==> src/rtl/unidade_controle_multiciclo_pkg.sv <==
// Shared types and codes for the multicycle RISC-V control unit.
// Holds state codes, opcodes, ALU/mux select codes and the control bundle.
package ctrl_pkg;

    typedef logic [3:0] state_t;
    typedef logic [2:0] aluFunct_t;
    typedef logic [1:0] srcB_t;
    typedef logic [1:0] memToReg_t;

    localparam state_t FETCH  = 4'd0;
    localparam state_t DECODE = 4'd1;
    localparam state_t R_EXEC = 4'd2;
    localparam state_t I_EXEC = 4'd3;
    localparam state_t ALU_WB = 4'd4;
    localparam state_t ADDR   = 4'd5;
    localparam state_t MEM_RD = 4'd6;
    localparam state_t LD_WB  = 4'd7;
    localparam state_t MEM_WR = 4'd8;
    localparam state_t LUI_WB = 4'd9;
    localparam state_t BR_INC = 4'd10;
    localparam state_t BR_CMP = 4'd11;
    localparam state_t HALT   = 4'd12;

    localparam logic [6:0] OP_R      = 7'b0110011;
    localparam logic [6:0] OP_IMM    = 7'b0010011;
    localparam logic [6:0] OP_LOAD   = 7'b0000011;
    localparam logic [6:0] OP_STORE  = 7'b0100011;
    localparam logic [6:0] OP_BRANCH = 7'b1100011;
    localparam logic [6:0] OP_LUI    = 7'b0110111;

    localparam logic [2:0] F3_DWORD = 3'b011;

    localparam aluFunct_t ALU_ADD = 3'b001;
    localparam aluFunct_t ALU_SUB = 3'b010;
    localparam aluFunct_t ALU_AND = 3'b011;
    localparam aluFunct_t ALU_XOR = 3'b110;

    localparam srcB_t SRCB_REG    = 2'b00;
    localparam srcB_t SRCB_FOUR   = 2'b01;
    localparam srcB_t SRCB_IMM    = 2'b10;
    localparam srcB_t SRCB_IMM_SH = 2'b11;

    localparam memToReg_t M2R_ALU  = 2'b00;
    localparam memToReg_t M2R_MDR  = 2'b01;
    localparam memToReg_t M2R_SEXT = 2'b10;

    typedef struct packed {
        logic      PCSrc;
        aluFunct_t ALUFunct;
        logic      ALUSrcA;
        srcB_t     ALUSrcB;
        logic      PCWrite;
        logic      PCWriteCond;
        logic      BranchOp;
        logic      LoadIR;
        logic      LoadRegA;
        logic      LoadRegB;
        logic      LoadALUOut;
        logic      LoadMDR;
        logic      WriteReg;
        memToReg_t MemToReg;
        logic      DMemWrite;
        logic      Halted;
    } ctrl_t;

    // PC <- PC + 4 through the ALU result path
    function automatic ctrl_t pc4(input ctrl_t c);
        ctrl_t r;
        r          = c;
        r.ALUSrcA  = 1'b0;
        r.ALUSrcB  = SRCB_FOUR;
        r.ALUFunct = ALU_ADD;
        r.PCSrc    = 1'b0;
        r.PCWrite  = 1'b1;
        return r;
    endfunction

endpackage

==> src/rtl/unidade_controle_multiciclo_if.sv <==
// Control bus between the multicycle control unit and the datapath.
// master = control unit (reads inst, drives controls); slave = datapath.
interface unidade_controle_multiciclo_if;
    import ctrl_pkg::*;

    logic [31:0] inst;
    logic        PCSrc;
    aluFunct_t   ALUFunct;
    logic        ALUSrcA;
    srcB_t       ALUSrcB;
    logic        PCWrite;
    logic        PCWriteCond;
    logic        BranchOp;
    logic        LoadIR;
    logic        LoadRegA;
    logic        LoadRegB;
    logic        LoadALUOut;
    logic        LoadMDR;
    logic        WriteReg;
    memToReg_t   MemToReg;
    logic        IMemWrite;
    logic        DMemWrite;
    logic        Halted;

    modport master (
        input  inst,
        output PCSrc, ALUFunct, ALUSrcA, ALUSrcB,
        output PCWrite, PCWriteCond, BranchOp,
        output LoadIR, LoadRegA, LoadRegB, LoadALUOut, LoadMDR,
        output WriteReg, MemToReg, IMemWrite, DMemWrite, Halted
    );

    modport slave (
        output inst,
        input  PCSrc, ALUFunct, ALUSrcA, ALUSrcB,
        input  PCWrite, PCWriteCond, BranchOp,
        input  LoadIR, LoadRegA, LoadRegB, LoadALUOut, LoadMDR,
        input  WriteReg, MemToReg, IMemWrite, DMemWrite, Halted
    );

endinterface

==> src/rtl/unidade_controle_multiciclo_alu_control.sv <==
// R-type funct3/funct7 decoder: ALU operation plus illegal-encoding flag.
// In: funct3, funct7. Out: aluFunct, illegal.
module alu_control
    import ctrl_pkg::*;
(
    input  logic [2:0] funct3,
    input  logic [6:0] funct7,
    output aluFunct_t  aluFunct,
    output logic       illegal
);

    logic [9:0] key;

    assign key = {funct7, funct3};

    always_comb begin
        aluFunct = ALU_ADD;
        illegal  = 1'b0;
        unique case (1'b1)
            (key == {7'b0000000, 3'b000}): aluFunct = ALU_ADD;
            (key == {7'b0100000, 3'b000}): aluFunct = ALU_SUB;
            (key == {7'b0000000, 3'b111}): aluFunct = ALU_AND;
            (key == {7'b0000000, 3'b100}): aluFunct = ALU_XOR;
            default:                       illegal  = 1'b1;
        endcase
    end

endmodule

==> src/rtl/unidade_controle_multiciclo.sv <==
// Multicycle control FSM for the 64-bit RISC-V datapath (add/sub/and/xor,
// addi, ld, sd, beq, bne, lui). Ports: clk, Reset (async, active-low), bus.
module unidade_controle_multiciclo
    import ctrl_pkg::*;
#(
    parameter int IMEM_WAIT = 1,
    parameter int DMEM_WAIT = 1
) (
    input logic                          clk,
    input logic                          Reset,
    unidade_controle_multiciclo_if.master bus
);

    state_t    state;
    state_t    nxt;
    state_t    decNext;
    logic [2:0] waitCnt;
    logic      lastF;
    logic      lastM;
    logic [6:0] opcode;
    logic [2:0] funct3;
    aluFunct_t aluFunct;
    logic      aluIllegal;
    ctrl_t     c;
    logic      unusedInst;

    assign opcode     = bus.inst[6:0];
    assign funct3     = bus.inst[14:12];
    assign unusedInst = ^{bus.inst[24:15], bus.inst[11:7]};

    assign lastF = (waitCnt == 3'(IMEM_WAIT));
    assign lastM = (waitCnt == 3'(DMEM_WAIT));

    alu_control uAluCtrl (
        .funct3   (funct3),
        .funct7   (bus.inst[31:25]),
        .aluFunct (aluFunct),
        .illegal  (aluIllegal)
    );

    always_comb begin
        decNext = HALT;
        unique case (1'b1)
            (opcode == OP_R):
                decNext = aluIllegal ? HALT : R_EXEC;
            (opcode == OP_IMM):
                decNext = (funct3 == 3'b000) ? I_EXEC : HALT;
            (opcode == OP_LOAD),
            (opcode == OP_STORE):
                decNext = (funct3 == F3_DWORD) ? ADDR : HALT;
            (opcode == OP_BRANCH):
                decNext = (funct3[2:1] == 2'b00) ? BR_INC : HALT;
            (opcode == OP_LUI):
                decNext = LUI_WB;
            default:
                decNext = HALT;
        endcase
    end

    always_comb begin
        nxt = state;
        unique case (state)
            FETCH:  if (lastF) nxt = DECODE;
            DECODE: nxt = decNext;
            R_EXEC: nxt = ALU_WB;
            I_EXEC: nxt = ALU_WB;
            ALU_WB: nxt = FETCH;
            ADDR:   nxt = (opcode == OP_STORE) ? MEM_WR : MEM_RD;
            MEM_RD: if (lastM) nxt = LD_WB;
            LD_WB:  nxt = FETCH;
            MEM_WR: nxt = FETCH;
            LUI_WB: nxt = FETCH;
            BR_INC: nxt = BR_CMP;
            BR_CMP: nxt = FETCH;
            HALT:   nxt = HALT;
            default: nxt = HALT;
        endcase
    end

    // Counter only runs while lingering in a wait state; any exit clears it
    always_ff @(posedge clk or negedge Reset) begin
        if (!Reset) begin
            state   <= FETCH;
            waitCnt <= '0;
        end else begin
            state <= nxt;
            if (nxt == state && (state == FETCH || state == MEM_RD))
                waitCnt <= waitCnt + 3'd1;
            else
                waitCnt <= '0;
        end
    end

    always_comb begin
        c = '0;
        unique case (state)
            FETCH: c.LoadIR = lastF;
            DECODE: begin
                c.LoadRegA   = 1'b1;
                c.LoadRegB   = 1'b1;
                c.ALUSrcA    = 1'b0;
                c.ALUSrcB    = SRCB_IMM_SH;
                c.ALUFunct   = ALU_ADD;
                c.LoadALUOut = 1'b1;
            end
            R_EXEC: begin
                c.ALUSrcA    = 1'b1;
                c.ALUSrcB    = SRCB_REG;
                c.ALUFunct   = aluFunct;
                c.LoadALUOut = 1'b1;
            end
            I_EXEC, ADDR: begin
                c.ALUSrcA    = 1'b1;
                c.ALUSrcB    = SRCB_IMM;
                c.ALUFunct   = ALU_ADD;
                c.LoadALUOut = 1'b1;
            end
            ALU_WB: begin
                c          = pc4(c);
                c.WriteReg = 1'b1;
                c.MemToReg = M2R_ALU;
            end
            MEM_RD: c.LoadMDR = lastM;
            LD_WB: begin
                c          = pc4(c);
                c.WriteReg = 1'b1;
                c.MemToReg = M2R_MDR;
            end
            MEM_WR: begin
                c           = pc4(c);
                c.DMemWrite = 1'b1;
            end
            LUI_WB: begin
                c          = pc4(c);
                c.WriteReg = 1'b1;
                c.MemToReg = M2R_SEXT;
            end
            // ALUOut keeps the target computed in DECODE
            BR_INC: c = pc4(c);
            BR_CMP: begin
                c.ALUSrcA     = 1'b1;
                c.ALUSrcB     = SRCB_REG;
                c.ALUFunct    = ALU_SUB;
                c.PCSrc       = 1'b1;
                c.PCWriteCond = 1'b1;
                c.BranchOp    = bus.inst[12];
            end
            HALT: c.Halted = 1'b1;
            default: c = '0;
        endcase
        // Controls go quiet as soon as reset is asserted
        if (!Reset) c = '0;
    end

    assign bus.PCSrc       = c.PCSrc;
    assign bus.ALUFunct    = c.ALUFunct;
    assign bus.ALUSrcA     = c.ALUSrcA;
    assign bus.ALUSrcB     = c.ALUSrcB;
    assign bus.PCWrite     = c.PCWrite;
    assign bus.PCWriteCond = c.PCWriteCond;
    assign bus.BranchOp    = c.BranchOp;
    assign bus.LoadIR      = c.LoadIR;
    assign bus.LoadRegA    = c.LoadRegA;
    assign bus.LoadRegB    = c.LoadRegB;
    assign bus.LoadALUOut  = c.LoadALUOut;
    assign bus.LoadMDR     = c.LoadMDR;
    assign bus.WriteReg    = c.WriteReg;
    assign bus.MemToReg    = c.MemToReg;
    assign bus.IMemWrite   = 1'b0;
    assign bus.DMemWrite   = c.DMemWrite;
    assign bus.Halted      = c.Halted;

endmodule

==> src/flat_wrapper.sv <==
// flat-port wrapper written by rule: the top's interface ports become plain ports
module unidade_controle_multiciclo_flat import ctrl_pkg::*;
#(
    parameter int IMEM_WAIT = 1,
    parameter int DMEM_WAIT = 1
)
  (clk, Reset, bus_inst, bus_PCSrc, bus_ALUFunct, bus_ALUSrcA, bus_ALUSrcB, bus_PCWrite, bus_PCWriteCond, bus_BranchOp, bus_LoadIR, bus_LoadRegA, bus_LoadRegB, bus_LoadALUOut, bus_LoadMDR, bus_WriteReg, bus_MemToReg, bus_IMemWrite, bus_DMemWrite, bus_Halted);
  unidade_controle_multiciclo_if bus_i ();
  input logic clk;
  input logic Reset;
  input wire logic [$bits(bus_i.inst)-1:0] bus_inst;
  output wire logic [$bits(bus_i.PCSrc)-1:0] bus_PCSrc;
  output wire logic [$bits(bus_i.ALUFunct)-1:0] bus_ALUFunct;
  output wire logic [$bits(bus_i.ALUSrcA)-1:0] bus_ALUSrcA;
  output wire logic [$bits(bus_i.ALUSrcB)-1:0] bus_ALUSrcB;
  output wire logic [$bits(bus_i.PCWrite)-1:0] bus_PCWrite;
  output wire logic [$bits(bus_i.PCWriteCond)-1:0] bus_PCWriteCond;
  output wire logic [$bits(bus_i.BranchOp)-1:0] bus_BranchOp;
  output wire logic [$bits(bus_i.LoadIR)-1:0] bus_LoadIR;
  output wire logic [$bits(bus_i.LoadRegA)-1:0] bus_LoadRegA;
  output wire logic [$bits(bus_i.LoadRegB)-1:0] bus_LoadRegB;
  output wire logic [$bits(bus_i.LoadALUOut)-1:0] bus_LoadALUOut;
  output wire logic [$bits(bus_i.LoadMDR)-1:0] bus_LoadMDR;
  output wire logic [$bits(bus_i.WriteReg)-1:0] bus_WriteReg;
  output wire logic [$bits(bus_i.MemToReg)-1:0] bus_MemToReg;
  output wire logic [$bits(bus_i.IMemWrite)-1:0] bus_IMemWrite;
  output wire logic [$bits(bus_i.DMemWrite)-1:0] bus_DMemWrite;
  output wire logic [$bits(bus_i.Halted)-1:0] bus_Halted;
  assign bus_i.inst = bus_inst;
  assign bus_PCSrc = bus_i.PCSrc;
  assign bus_ALUFunct = bus_i.ALUFunct;
  assign bus_ALUSrcA = bus_i.ALUSrcA;
  assign bus_ALUSrcB = bus_i.ALUSrcB;
  assign bus_PCWrite = bus_i.PCWrite;
  assign bus_PCWriteCond = bus_i.PCWriteCond;
  assign bus_BranchOp = bus_i.BranchOp;
  assign bus_LoadIR = bus_i.LoadIR;
  assign bus_LoadRegA = bus_i.LoadRegA;
  assign bus_LoadRegB = bus_i.LoadRegB;
  assign bus_LoadALUOut = bus_i.LoadALUOut;
  assign bus_LoadMDR = bus_i.LoadMDR;
  assign bus_WriteReg = bus_i.WriteReg;
  assign bus_MemToReg = bus_i.MemToReg;
  assign bus_IMemWrite = bus_i.IMemWrite;
  assign bus_DMemWrite = bus_i.DMemWrite;
  assign bus_Halted = bus_i.Halted;
  unidade_controle_multiciclo #(.IMEM_WAIT(IMEM_WAIT), .DMEM_WAIT(DMEM_WAIT)) u_core (.clk(clk), .Reset(Reset), .bus(bus_i));
endmodule
==> config.mk <==
export PLATFORM = ihp-sg13g2
export DESIGN_NAME = unidade_controle_multiciclo_flat
export DESIGN_NICKNAME = d
export VERILOG_FILES = /design/src/rtl/unidade_controle_multiciclo_pkg.sv /design/src/rtl/unidade_controle_multiciclo_if.sv /design/src/rtl/unidade_controle_multiciclo_alu_control.sv /design/src/rtl/unidade_controle_multiciclo.sv /design/src/flat_wrapper.sv
export SDC_FILE = /design/constraint.sdc
export NUM_CORES = 1
export LEC_CHECK = 0
export BUFFER_PORTS_ARGS = -buffer_cell sg13g2_buf_2
export CAP_MARGIN = 20
export CELL_PAD_IN_SITES_DETAIL_PLACEMENT = 0
export CELL_PAD_IN_SITES_GLOBAL_PLACEMENT = 1
export CORE_MARGIN = 25
export CORE_UTILIZATION = 35
export DETAILED_ROUTE_END_ITERATION = 12
export MAX_ROUTING_LAYER = Metal4
export PLACE_DENSITY = 0.89
export SETUP_SLACK_MARGIN = 0.05
export SYNTH_ARGS = -nofsm -noshare
export SYNTH_HDL_FRONTEND = slang
export SYNTH_SLANG_ARGS = --single-unit
==> constraint.sdc <==
create_clock -name clk -period 1.9 [get_ports clk]
set_clock_uncertainty 0.2 [all_clocks]
set_input_delay 0 -clock clk [delete_from_list [all_inputs] [get_ports clk]]
set_output_delay 0 -clock clk [all_outputs]
set_load 0.005 [all_outputs]
==> impl_metrics.env, run 1 <==
export IMPL_synth_area_um2=1609
export IMPL_synth_top_cell_area_share_pct=21.31
export IMPL_pwr_share_comb_pct=17.0
export IMPL_yosysMostFrequentCell="nor2_1"
export IMPL_ys_flop_type="dfrbpq_1"
export IMPL_synthCells=142
export IMPL_synth_simple_area_share_pct=48.26
export IMPL_crit_path_end_kind="register"
export IMPL_period_share_pct=89.84
export IMPL_worstSkewPairLatency_ps=150
export IMPL_post_dp_hpwl_um=3701
export IMPL_ant_nets=0
export IMPL_finalSetupTns_ps=0
export IMPL_core_area_um2=4318
export IMPL_multi_input_area_um2=1119
export IMPL_grt_ovfl_total=0
export IMPL_worst_slew_pin_slew_ps=300.5
export IMPL_rsz0062_at_grt="no"
export IMPL_p_per_area_nw_per_um2=146.3
export IMPL_p_sw_share_pct=18.57
export IMPL_hold_viol=0
export IMPL_grt_pass1_wl_um=7142
export IMPL_antenna_found_initial=0
export IMPL_globalplace_congestion=0.6125
export IMPL_synth_compound_gate_area_share_pct=16.56
export IMPL_drc=0
export IMPL_io_pin_count=55
export IMPL_final_seq_area_um2=342.9
export IMPL_drv_slew=0
export IMPL_p_leak_uw=0.1451
export IMPL_cts_setup_buffers=0
export IMPL_dr_pass1_iters=4
export IMPL_tap_cells=0
export IMPL_clock_sinks=7
export IMPL_cp_cell_sequence="buf_1 -> nor2_2 -> and2_1 -> and3_1 -> nand4_1 -> dlygate4sd3_1 -> nand4_1"
export IMPL_post_route_min_period_ps=1707
export IMPL_cpMostUsedCell="nand4_1"
export IMPL_cpPeakStageDelay_ps=410
export IMPL_rows=17
export IMPL_via_per_inst=5.808
export IMPL_grt_usage_pct=6.122
export IMPL_synth_xor_area_share_pct=3.608
export IMPL_syn_nets=176
export IMPL_synth_comb_area_leader="simple AND/OR/NAND/NOR gates"
export IMPL_tritoncts="done"
export IMPL_start_kind="register"
export IMPL_port_buffers=38
export IMPL_path_buf_inv=2
export IMPL_grt_max_degree=9
export IMPL_vdd_drop_max_v=0.0004974
export IMPL_fmax_mhz=585.9
export IMPL_vias=1121
export IMPL_fillCellCount=288
export IMPL_cap_violations=0
export IMPL_diodes=0
export IMPL_cts_resized=0
export IMPL_dp_cells=179
export IMPL_synth_largest_area_cell="dfrbpq_1"
export IMPL_yosys_top_cells_count="22 x nor2_1, 14 x o21ai_1, 10 x nand2_1"
export IMPL_yosys_warnings=1
export IMPL_drv_fanout=0
export IMPL_cts_buffers=3
export IMPL_slowest_stage="dlygate4sd3_1"
export IMPL_hold_class="input port to register"
export IMPL_crit_fanout=8
export IMPL_syn_to_final_growth_pct=31.12
export IMPL_r2r_start="u_core.state[2]"
export IMPL_yosys_cell_types_count=31
export IMPL_die_area_um2=13880
export IMPL_slew_headroom_pct=88.02
export IMPL_die_w_um=117.8
export IMPL_p_seq_share_pct=62.3
export IMPL_required_ps=1730
export IMPL_drt_iter0_markers=91
export IMPL_path_clk_slew_ps=40
export IMPL_htreeDepth=1
export IMPL_wl_per_cell_um=23.04
export IMPL_wl_um=4446
export IMPL_final_cell_count_no_fill=193
export IMPL_cp_arrival_ps=1530
export IMPL_clockRootBuffer="buf_2"
export IMPL_nets=228
export IMPL_worstHoldStart="bus_inst[14]"
export IMPL_drive_gt1_share_pct=24.35
export IMPL_cp_top_family="simple AND/OR/NAND/NOR gates"
export IMPL_p_clk_share_pct=20.7
export IMPL_status="completed"
export IMPL_clock_path_buffers=2
export IMPL_avgSynthCellArea_um2=11.33
export IMPL_p_int_uw=251.3
export IMPL_synth_seq_cells=7
export IMPL_ys_top_cells_by_area="dfrbpq_1 21%, nor2_1 9.9%, o21ai_1 7.9%, nand4_1 4.7%, a21oi_1 4.5%"
export IMPL_muxShareOfSynthArea_pct=1.128
export IMPL_ys_seq_area_share_pct=21.31
export IMPL_cp_startpoint="u_core.state[2]"
export IMPL_start_util_pct=37.27
export IMPL_finalSetupViolCount=0
export IMPL_first_global_vias=1153
export IMPL_die_y_um=117.8
export IMPL_cts_hold_fix_buffers=10
export IMPL_critPathKind="register to register"
export IMPL_switchingPower_uw=57.32
-- cell usage in the layout (no fill, tap or decap), types with 2 or more instances in the layout --
| master | count |
|---|---|
| nand3_1 | 6 |
| and2_1 | 5 |
| a22oi_1 | 5 |
| nor2_1 | 22 |
| nand2_1 | 10 |
| nand3b_1 | 4 |
| nor2b_1 | 5 |
| dfrbpq_1 | 7 |
| buf_1 | 5 |
| nand2b_1 | 6 |
| dlygate4sd3_1 | 10 |
| nand4_1 | 7 |
| nor3_1 | 6 |
| xnor2_1 | 3 |
| or2_1 | 3 |
| inv_1 | 10 |
| inv_2 | 2 |
| o21ai_1 | 14 |
| buf_2 | 41 |
| a21oi_1 | 8 |
| nor4_1 | 3 |
-- registers in the layout, summed over array words and instances, names as in the netlist --
| name | count |
|---|---|
| u_core.waitCnt | 3 |
| u_core.state | 4 |
-- tightest hold or removal path, stage by stage --
cell	delay, ps
buf_2	90
o21ai_1	80
nand2b_1	90
nand4_1	50
-- power by group through the flow --
stage	clock network, uW	logic, uW	registers [uW]
5_1_grt	71.1	58.0	192
3_3_place_gp	0	42.9	195
4_1_cts	66.1	51.8	192
3_5_place_dp	0	44.5	195
2_1_floorplan	0	18.3	195
6_report	63.8	52.5	192
-- path summary, 6_finish.rpt --
kind / end / slack, ps / cells past startpoint
min reg2reg: u_core.waitCnt[0] / 90 / 1
max: u_core.state[1] / 190 / 7
min in group asynchronous: u_core.state[0] / 110 / 2
max reg2reg: u_core.state[1] / 190 / 7
max in group asynchronous: u_core.waitCnt[1] / 1370 / 2
min: u_core.state[3] / 20 / 4
-- per-stage QoR --
stage	area [um^2]	utilization, %	power, uW	hold WS (ps)	setup slack [ps]
finish	2110	48.87	308.7	20.54	193.1
global placement	1914	44.33	237.8	20.34	611.6
floorplan	1609	-	213.4	-175.8	782.4
CTS	2110	48.87	310.2	10.13	222.8
global route	2110	48.87	321.1	42.05	134.8
detailed placement	1914	44.33	239.3	28.00	586.1
-- metal layers --
| metal | part of all wire, % | up-vias | track usage, % | routed length, um |
|---|---|---|---|---|
| Metal2 | 59 | 508 | 11.68 | 2618 |
| Metal5 | 0 | - | - | 0 |
| Metal4 | 0.43 | 0 | 0 | 19 |
| Metal1 | - | 599 | - | - |
| Metal3 | 41 | 14 | 6.554 | 1808 |
-- final cells by class --
cell class | instances | share of cell area [%]
multi-input combinational | 117 | 53.05
timing repair buffer | 53 | 25.80
sequential | 7 | 16.25
inverter | 11 | 3.009
clock buffer | 3 | 1.290
tie | 1 | 0.3439
clock inverter | 1 | 0.2580
-- kinds of logic after synthesis --
family	Yosys count
other	1
buffers and inverters	17
XOR/XNOR	4
AO/OA/AOI/OAI	28
flip-flops	7
multiplexers	1
AND/OR/NAND/NOR	84
Note: power is estimated with default switching activity, not from simulation.
==> run 2: changes to the inputs <==
- BUFFER_PORTS_ARGS: -buffer_cell sg13g2_buf_2 -> -buffer_cell sg13g2_buf_1
==> run 2 against run 1 <==
  * Final cell count decreased by 2.1%
  * Sequential power barely moved
  * Via count decreased by 2.7%
  * Hold slack got worse by 14 ps
  * Die area is the same
  * Design area down 6.4%
  * Flip-flop and latch count stayed put
  * Wire length fell by 4.0%
==> impl_metrics.env, run 2 (synthesized netlist as in run 1, its figures left out) <==
export IMPL_p_seq_share_pct=63.9
export IMPL_worstSkewPairLatency_ps=150
export IMPL_rrSetupSlack_ps=220
export IMPL_switchingPower_uw=56.99
export IMPL_fillCellCount=298
export IMPL_finalSetupViolCount=0
export IMPL_worstSetupPathDepth=7
export IMPL_die_area_um2=13880
export IMPL_power_uw=301.2
export IMPL_largest_reg_flops=4
export IMPL_drc=0
export IMPL_post_dp_hpwl_um=3613
export IMPL_grt_max_degree=9
export IMPL_final_cell_mix="43 x buf_1, 22 x nor2_1, 14 x o21ai_1"
export IMPL_vdd_drop_max_v=0.0006647
export IMPL_via_per_inst=5.772
export IMPL_r2r_start="u_core.state[2]"
export IMPL_mostFrequentLayoutCell="buf_1"
export IMPL_path_clk_slew_ps=40
export IMPL_reg2reg_depth=7
export IMPL_crit_path_end_kind="register"
export IMPL_clockRootBuffer="buf_2"
export IMPL_start_util_pct=37.27
export IMPL_die_w_um=117.8
export IMPL_cts_resized=0
export IMPL_dp_cells=179
export IMPL_regMostFlops="u_core.state"
export IMPL_period_share_pct=90.13
export IMPL_status="completed"
export IMPL_pwr_share_comb_pct=14.8
export IMPL_p_leak_uw=0.1484
export IMPL_final_cell_count_no_fill=189
export IMPL_port_buffers=38
export IMPL_path_buf_inv=4
export IMPL_worst_slew_pin_slew_ps=281.6
export IMPL_fmax_mhz=583.9
export IMPL_globalplace_congestion=0.6250
export IMPL_core_area_um2=4318
export IMPL_htreeDepth=1
export IMPL_drive_gt1_share_pct=4.762
export IMPL_cp_arrival_ps=1540
export IMPL_syn_to_final_growth_pct=22.77
export IMPL_ant_nets=0
export IMPL_crit_fanout=4
export IMPL_wl_um=4266
export IMPL_grt_pass1_wl_um=6876
export IMPL_hold_class="input port to register"
export IMPL_die_y_um=117.8
export IMPL_critPathKind="input port to register"
export IMPL_grt_usage_pct=5.950
export IMPL_tritoncts="done"
export IMPL_required_ps=1730
export IMPL_drv_slew=0
export IMPL_cts_buffers=3
export IMPL_first_global_vias=1118
export IMPL_p_sw_share_pct=18.92
export IMPL_cp_cell_sequence="dlygate4sd3_1 -> buf_1 -> nor3_2 -> dlygate4sd3_1 -> nand4_1 -> dlygate4sd3_1 -> nand4_1"
export IMPL_clock_sinks=7
export IMPL_start_kind="input port"
export IMPL_cap_violations=0
export IMPL_rows=17
export IMPL_cp_endpoint="u_core.state[1]"
export IMPL_slew_headroom_pct=88.77
export IMPL_drt_iter0_markers=102
export IMPL_antenna_found_initial=0
export IMPL_vias=1091
export IMPL_tap_cells=0
export IMPL_post_route_min_period_ps=1713
export IMPL_reg_top3="u_core.state (4), u_core.waitCnt (3)"
export IMPL_cpPeakStageDelay_ps=430
export IMPL_nets=224
export IMPL_grt_ovfl_total=0
export IMPL_p_int_uw=244.1
export IMPL_hold_viol=0
export IMPL_rsz0062_at_grt="no"
export IMPL_cp_top_family="buffers and inverters"
export IMPL_wl_per_cell_um=22.57
export IMPL_fin_util_pct=45.76
export IMPL_io_pin_count=55
export IMPL_slowest_stage="dlygate4sd3_1"
export IMPL_diodes=0
export IMPL_r2r_end="u_core.state[1]"
export IMPL_clock_path_buffers=2
export IMPL_p_clk_share_pct=21.3
export IMPL_dr_pass1_iters=4
export IMPL_finalSetupTns_ps=0
export IMPL_holdWs_ps=6.326
export IMPL_cpMostUsedCell="dlygate4sd3_1"
export IMPL_p_per_area_nw_per_um2=152.5
export IMPL_cp_startpoint="bus_inst[26]"
export IMPL_drv_fanout=0
[run 2: cell count changes in the layout (fill, tap and decap cells not counted)]
cell           change
buf_1             +38
buf_2             -38
dlygate4sd3_1      -4
[run 2: area by class of cell]
| cell class | instances | area [um^2] | share of cell area [%] |
|---|---|---|---|
| multi-input combinational | 117 | 1119 | 56.66 |
| timing repair buffer | 49 | 410.1 | 20.75 |
| sequential | 7 | 342.9 | 17.36 |
| inverter | 11 | 63.50 | 3.214 |
| clock buffer | 3 | 27.22 | 1.377 |
| tie | 1 | 7.258 | 0.3673 |
| clock inverter | 1 | 5.443 | 0.2755 |
[run 2: repair_timing]
item,in CTS,in global routing
hold buffers,6,0
endpoints found under the hold margin,3,0
setup buffers,0,0
[run 2: how the worst min path moves through the flow]
stage / from / endpoint / slack, ps / cells after the start
final: bus_inst[31] / u_core.state[2] / 6 / 5
after detailed placement: bus_inst[12] / bus_BranchOp / 70 / 3
after global placement: bus_inst[12] / bus_BranchOp / 70 / 3
after floorplan: bus_inst[30] / bus_ALUFunct[2] / -180 / 1
after global routing: bus_inst[31] / u_core.state[2] / 30 / 5
after CTS: bus_inst[31] / u_core.state[2] / 1 / 5
[run 2: routing by layer]
layer / track usage, % / up-vias / part of all wire, % / wire length, um
Metal1: - / 589 / - / -
Metal2: 11.75 / 474 / 56 / 2406
Metal3: 6.065 / 28 / 41 / 1735
Metal4: 0 / 0 / 2.9 / 124
Metal5: - / - / 0 / 0
[run 2: power groups by stage]
stage / sequential (uW) / clock (uW) / combinational, uW
final: 192 / 64.2 / 44.6
after global routing: 192 / 74.2 / 50.0
after global placement: 195 / 0 / 38.7
after detailed placement: 195 / 0 / 40.5
after floorplan: 195 / 0 / 18.3
after CTS: 192 / 66.3 / 44.5
[run 2: through the flow]
step | setup WS [ps] | cell area (um^2)
floorplan | 782.4 | 1609
global placement | 610.9 | 1845
detailed placement | 616.6 | 1845
CTS | 182.5 | 1976
global route | 127.9 | 1976
finish | 187.5 | 1976
[run 2: worst min-delay path: cells and delay by family]
family	cells	cell delay (ps)
simple gates	4	230
buf+inv	1	60
==> run 3: changes to the inputs <==
- CORE_MARGIN: 25 -> default
- MAX_ROUTING_LAYER: Metal4 -> default
==> run 3 against run 2 <==
  * Die area decreased by 24%
  * Highest routed layer unchanged
  * Power increased by 0.10%
  * Global-route usage decreased by 0.34 points
  * Core utilization increased by 0.38 points
  * Hold slack improved by 20 ps
  * Wire length decreased by 4.3%
  * Design area increased by 0.83%
  * Clock-buffer cell count unchanged
  * Sequential share of layout area decreased by 0.14 points
  * Non-clock buffer count increased by 1
  * Sequential power about the same
  * Clock power decreased by 1%
  * Largest cell class unchanged
==> impl_metrics.env, run 3 (synthesized netlist as in run 1, its figures left out) <==
export IMPL_period_share_pct=89.49
export IMPL_diodes=0
export IMPL_post_route_min_period_ps=1700
export IMPL_worst_slew_pin_slew_ps=319.7
export IMPL_final_cell_mix="43 x buf_1, 22 x nor2_1, 14 x o21ai_1"
export IMPL_core_area_um2=4318
export IMPL_rsz0062_at_grt="no"
export IMPL_start_util_pct=37.27
export IMPL_slowest_stage="dlygate4sd3_1"
export IMPL_tap_cells=0
export IMPL_finish_instance_area_um2=1992
export IMPL_fmax_mhz=588.1
export IMPL_path_clk_slew_ps=40
export IMPL_hold_depth=5
export IMPL_drv_fanout=0
export IMPL_cpPeakStageDelay_ps=420
export IMPL_post_dp_hpwl_um=3332
export IMPL_hold_viol=0
export IMPL_largest_reg_flops=4
export IMPL_antenna_found_initial=0
export IMPL_start_kind="input port"
export IMPL_die_area_um2=10570
export IMPL_syn_to_final_growth_pct=23.79
export IMPL_slew_headroom_pct=87.25
export IMPL_p_per_area_nw_per_um2=151.4
export IMPL_finalSetupViolCount=0
export IMPL_vdd_drop_max_v=0.0004784
export IMPL_rrSetupSlack_ps=220
export IMPL_hold_class="input port to register"
export IMPL_cpMostUsedCell="dlygate4sd3_1"
export IMPL_p_leak_uw=0.1515
export IMPL_grt_pass1_wl_um=6796
export IMPL_ant_nets=0
export IMPL_mostFrequentLayoutCell="buf_1"
export IMPL_critPathKind="input port to register"
export IMPL_clock_path_buffers=2
export IMPL_reg_top3="u_core.state (4), u_core.waitCnt (3)"
export IMPL_r2r_end="u_core.state[1]"
export IMPL_dr_pass1_iters=4
export IMPL_htreeDepth=1
export IMPL_reg2reg_depth=7
export IMPL_die_w_um=102.8
export IMPL_worstSkewPairLatency_ps=150
export IMPL_io_pin_count=55
export IMPL_finalSetupTns_ps=0
export IMPL_drv_slew=0
export IMPL_die_y_um=102.8
export IMPL_vias=1117
export IMPL_tritoncts="done"
export IMPL_status="completed"
export IMPL_clockRootBuffer="buf_2"
export IMPL_drt_iter0_markers=79
export IMPL_cp_arrival_ps=1530
export IMPL_holdWs_ps=26.30
export IMPL_wl_per_cell_um=21.49
export IMPL_grt_usage_pct=5.609
export IMPL_first_global_vias=1122
export IMPL_regMostFlops="u_core.state"
export IMPL_cts_buffers=3
export IMPL_drive_gt1_share_pct=4.737
export IMPL_port_buffers=38
export IMPL_wl_um=4084
export IMPL_required_ps=1730
export IMPL_cts_setup_buffers=0
export IMPL_grt_ovfl_total=0
export IMPL_cap_violations=0
export IMPL_clock_sinks=7
export IMPL_place_area_um2=1845
export IMPL_worstHoldStart="bus_inst[0]"
export IMPL_via_per_inst=5.879
export IMPL_drc=0
export IMPL_whs_endpoint="u_core.state[2]"
export IMPL_crit_path_end_kind="register"
export IMPL_nets=225
export IMPL_rows=17
export IMPL_cp_cell_sequence="dlygate4sd3_1 -> buf_1 -> nor3_2 -> dlygate4sd3_1 -> nand4_1 -> dlygate4sd3_1 -> nand4_1"
export IMPL_grt_max_degree=9
export IMPL_globalplace_congestion=0.5274
export IMPL_r2r_start="u_core.state[2]"
export IMPL_crit_fanout=3
==> run 3: cell count changes in the layout (fill, tap and decap cells not counted), sizes merged <==
cell         before  now
dlygate4sd3       6    7
==> run 3: layer usage <==
metal | part of all wire [%] | up-vias | track usage [%] | wire length [um]
Metal5 | 0 | - | 0 | 0
Metal4 | 2.6 | 0 | 0 | 108
Metal3 | 41 | 23 | 7.913 | 1659
Metal2 | 57 | 503 | 15.59 | 2316
Metal1 | - | 591 | - | -
==> run 3: worst max-delay path: cells and delay by family <==
family	cells	cell delay, ps
simple gates	3	270
buf+inv	4	1250
==> run 3: worst max path at each step <==
| stage | from | end | slack, ps | depth (start not counted) |
|---|---|---|---|---|
| floorplan | u_core.state[0] | u_core.state[1] | 780 | 5 |
| global placement | u_core.state[2] | u_core.state[1] | 610 | 6 |
| detailed placement | u_core.state[2] | u_core.state[1] | 620 | 6 |
| CTS | bus_inst[31] | u_core.state[1] | 200 | 7 |
| global route | bus_inst[31] | u_core.state[1] | 120 | 7 |
| finish | bus_inst[31] | u_core.state[1] | 200 | 7 |
==> run 3: cell type report <==
| cell class | count | area (um^2) |
|---|---|---|
| tie | 1 | 7.258 |
| sequential | 7 | 342.9 |
| inverter | 11 | 63.50 |
| clock inverter | 1 | 5.443 |
| clock buffer | 3 | 27.22 |
| fill | 280 | 2326 |
| timing repair buffer | 50 | 426.4 |
| multi-input combinational | 117 | 1119 |
==> run 3: report_power, final <==
group	switching [uW]	total, uW	internal [uW]
clock	30.8	63.5	32.6
sequential	0	192	192
combinational	25.4	45.5	20.1
==> run 3: through the flow <==
step	worst slack (ps)	util [%]	instances	power [uW]
floorplan	782.4	-	142	213.4
global placement	605.3	42.73	179	233.4
detailed placement	619.6	42.73	179	234.6
CTS	199.3	46.13	190	303.0
global route	123.7	46.13	190	314.5
finish	199.6	46.13	190	301.5
==> run 3: what timing repair did <==
action | CTS | global route
gates resized for setup | 0 | 0
hold endpoints to repair | 4 | 0
hold buffers | 7 | 0
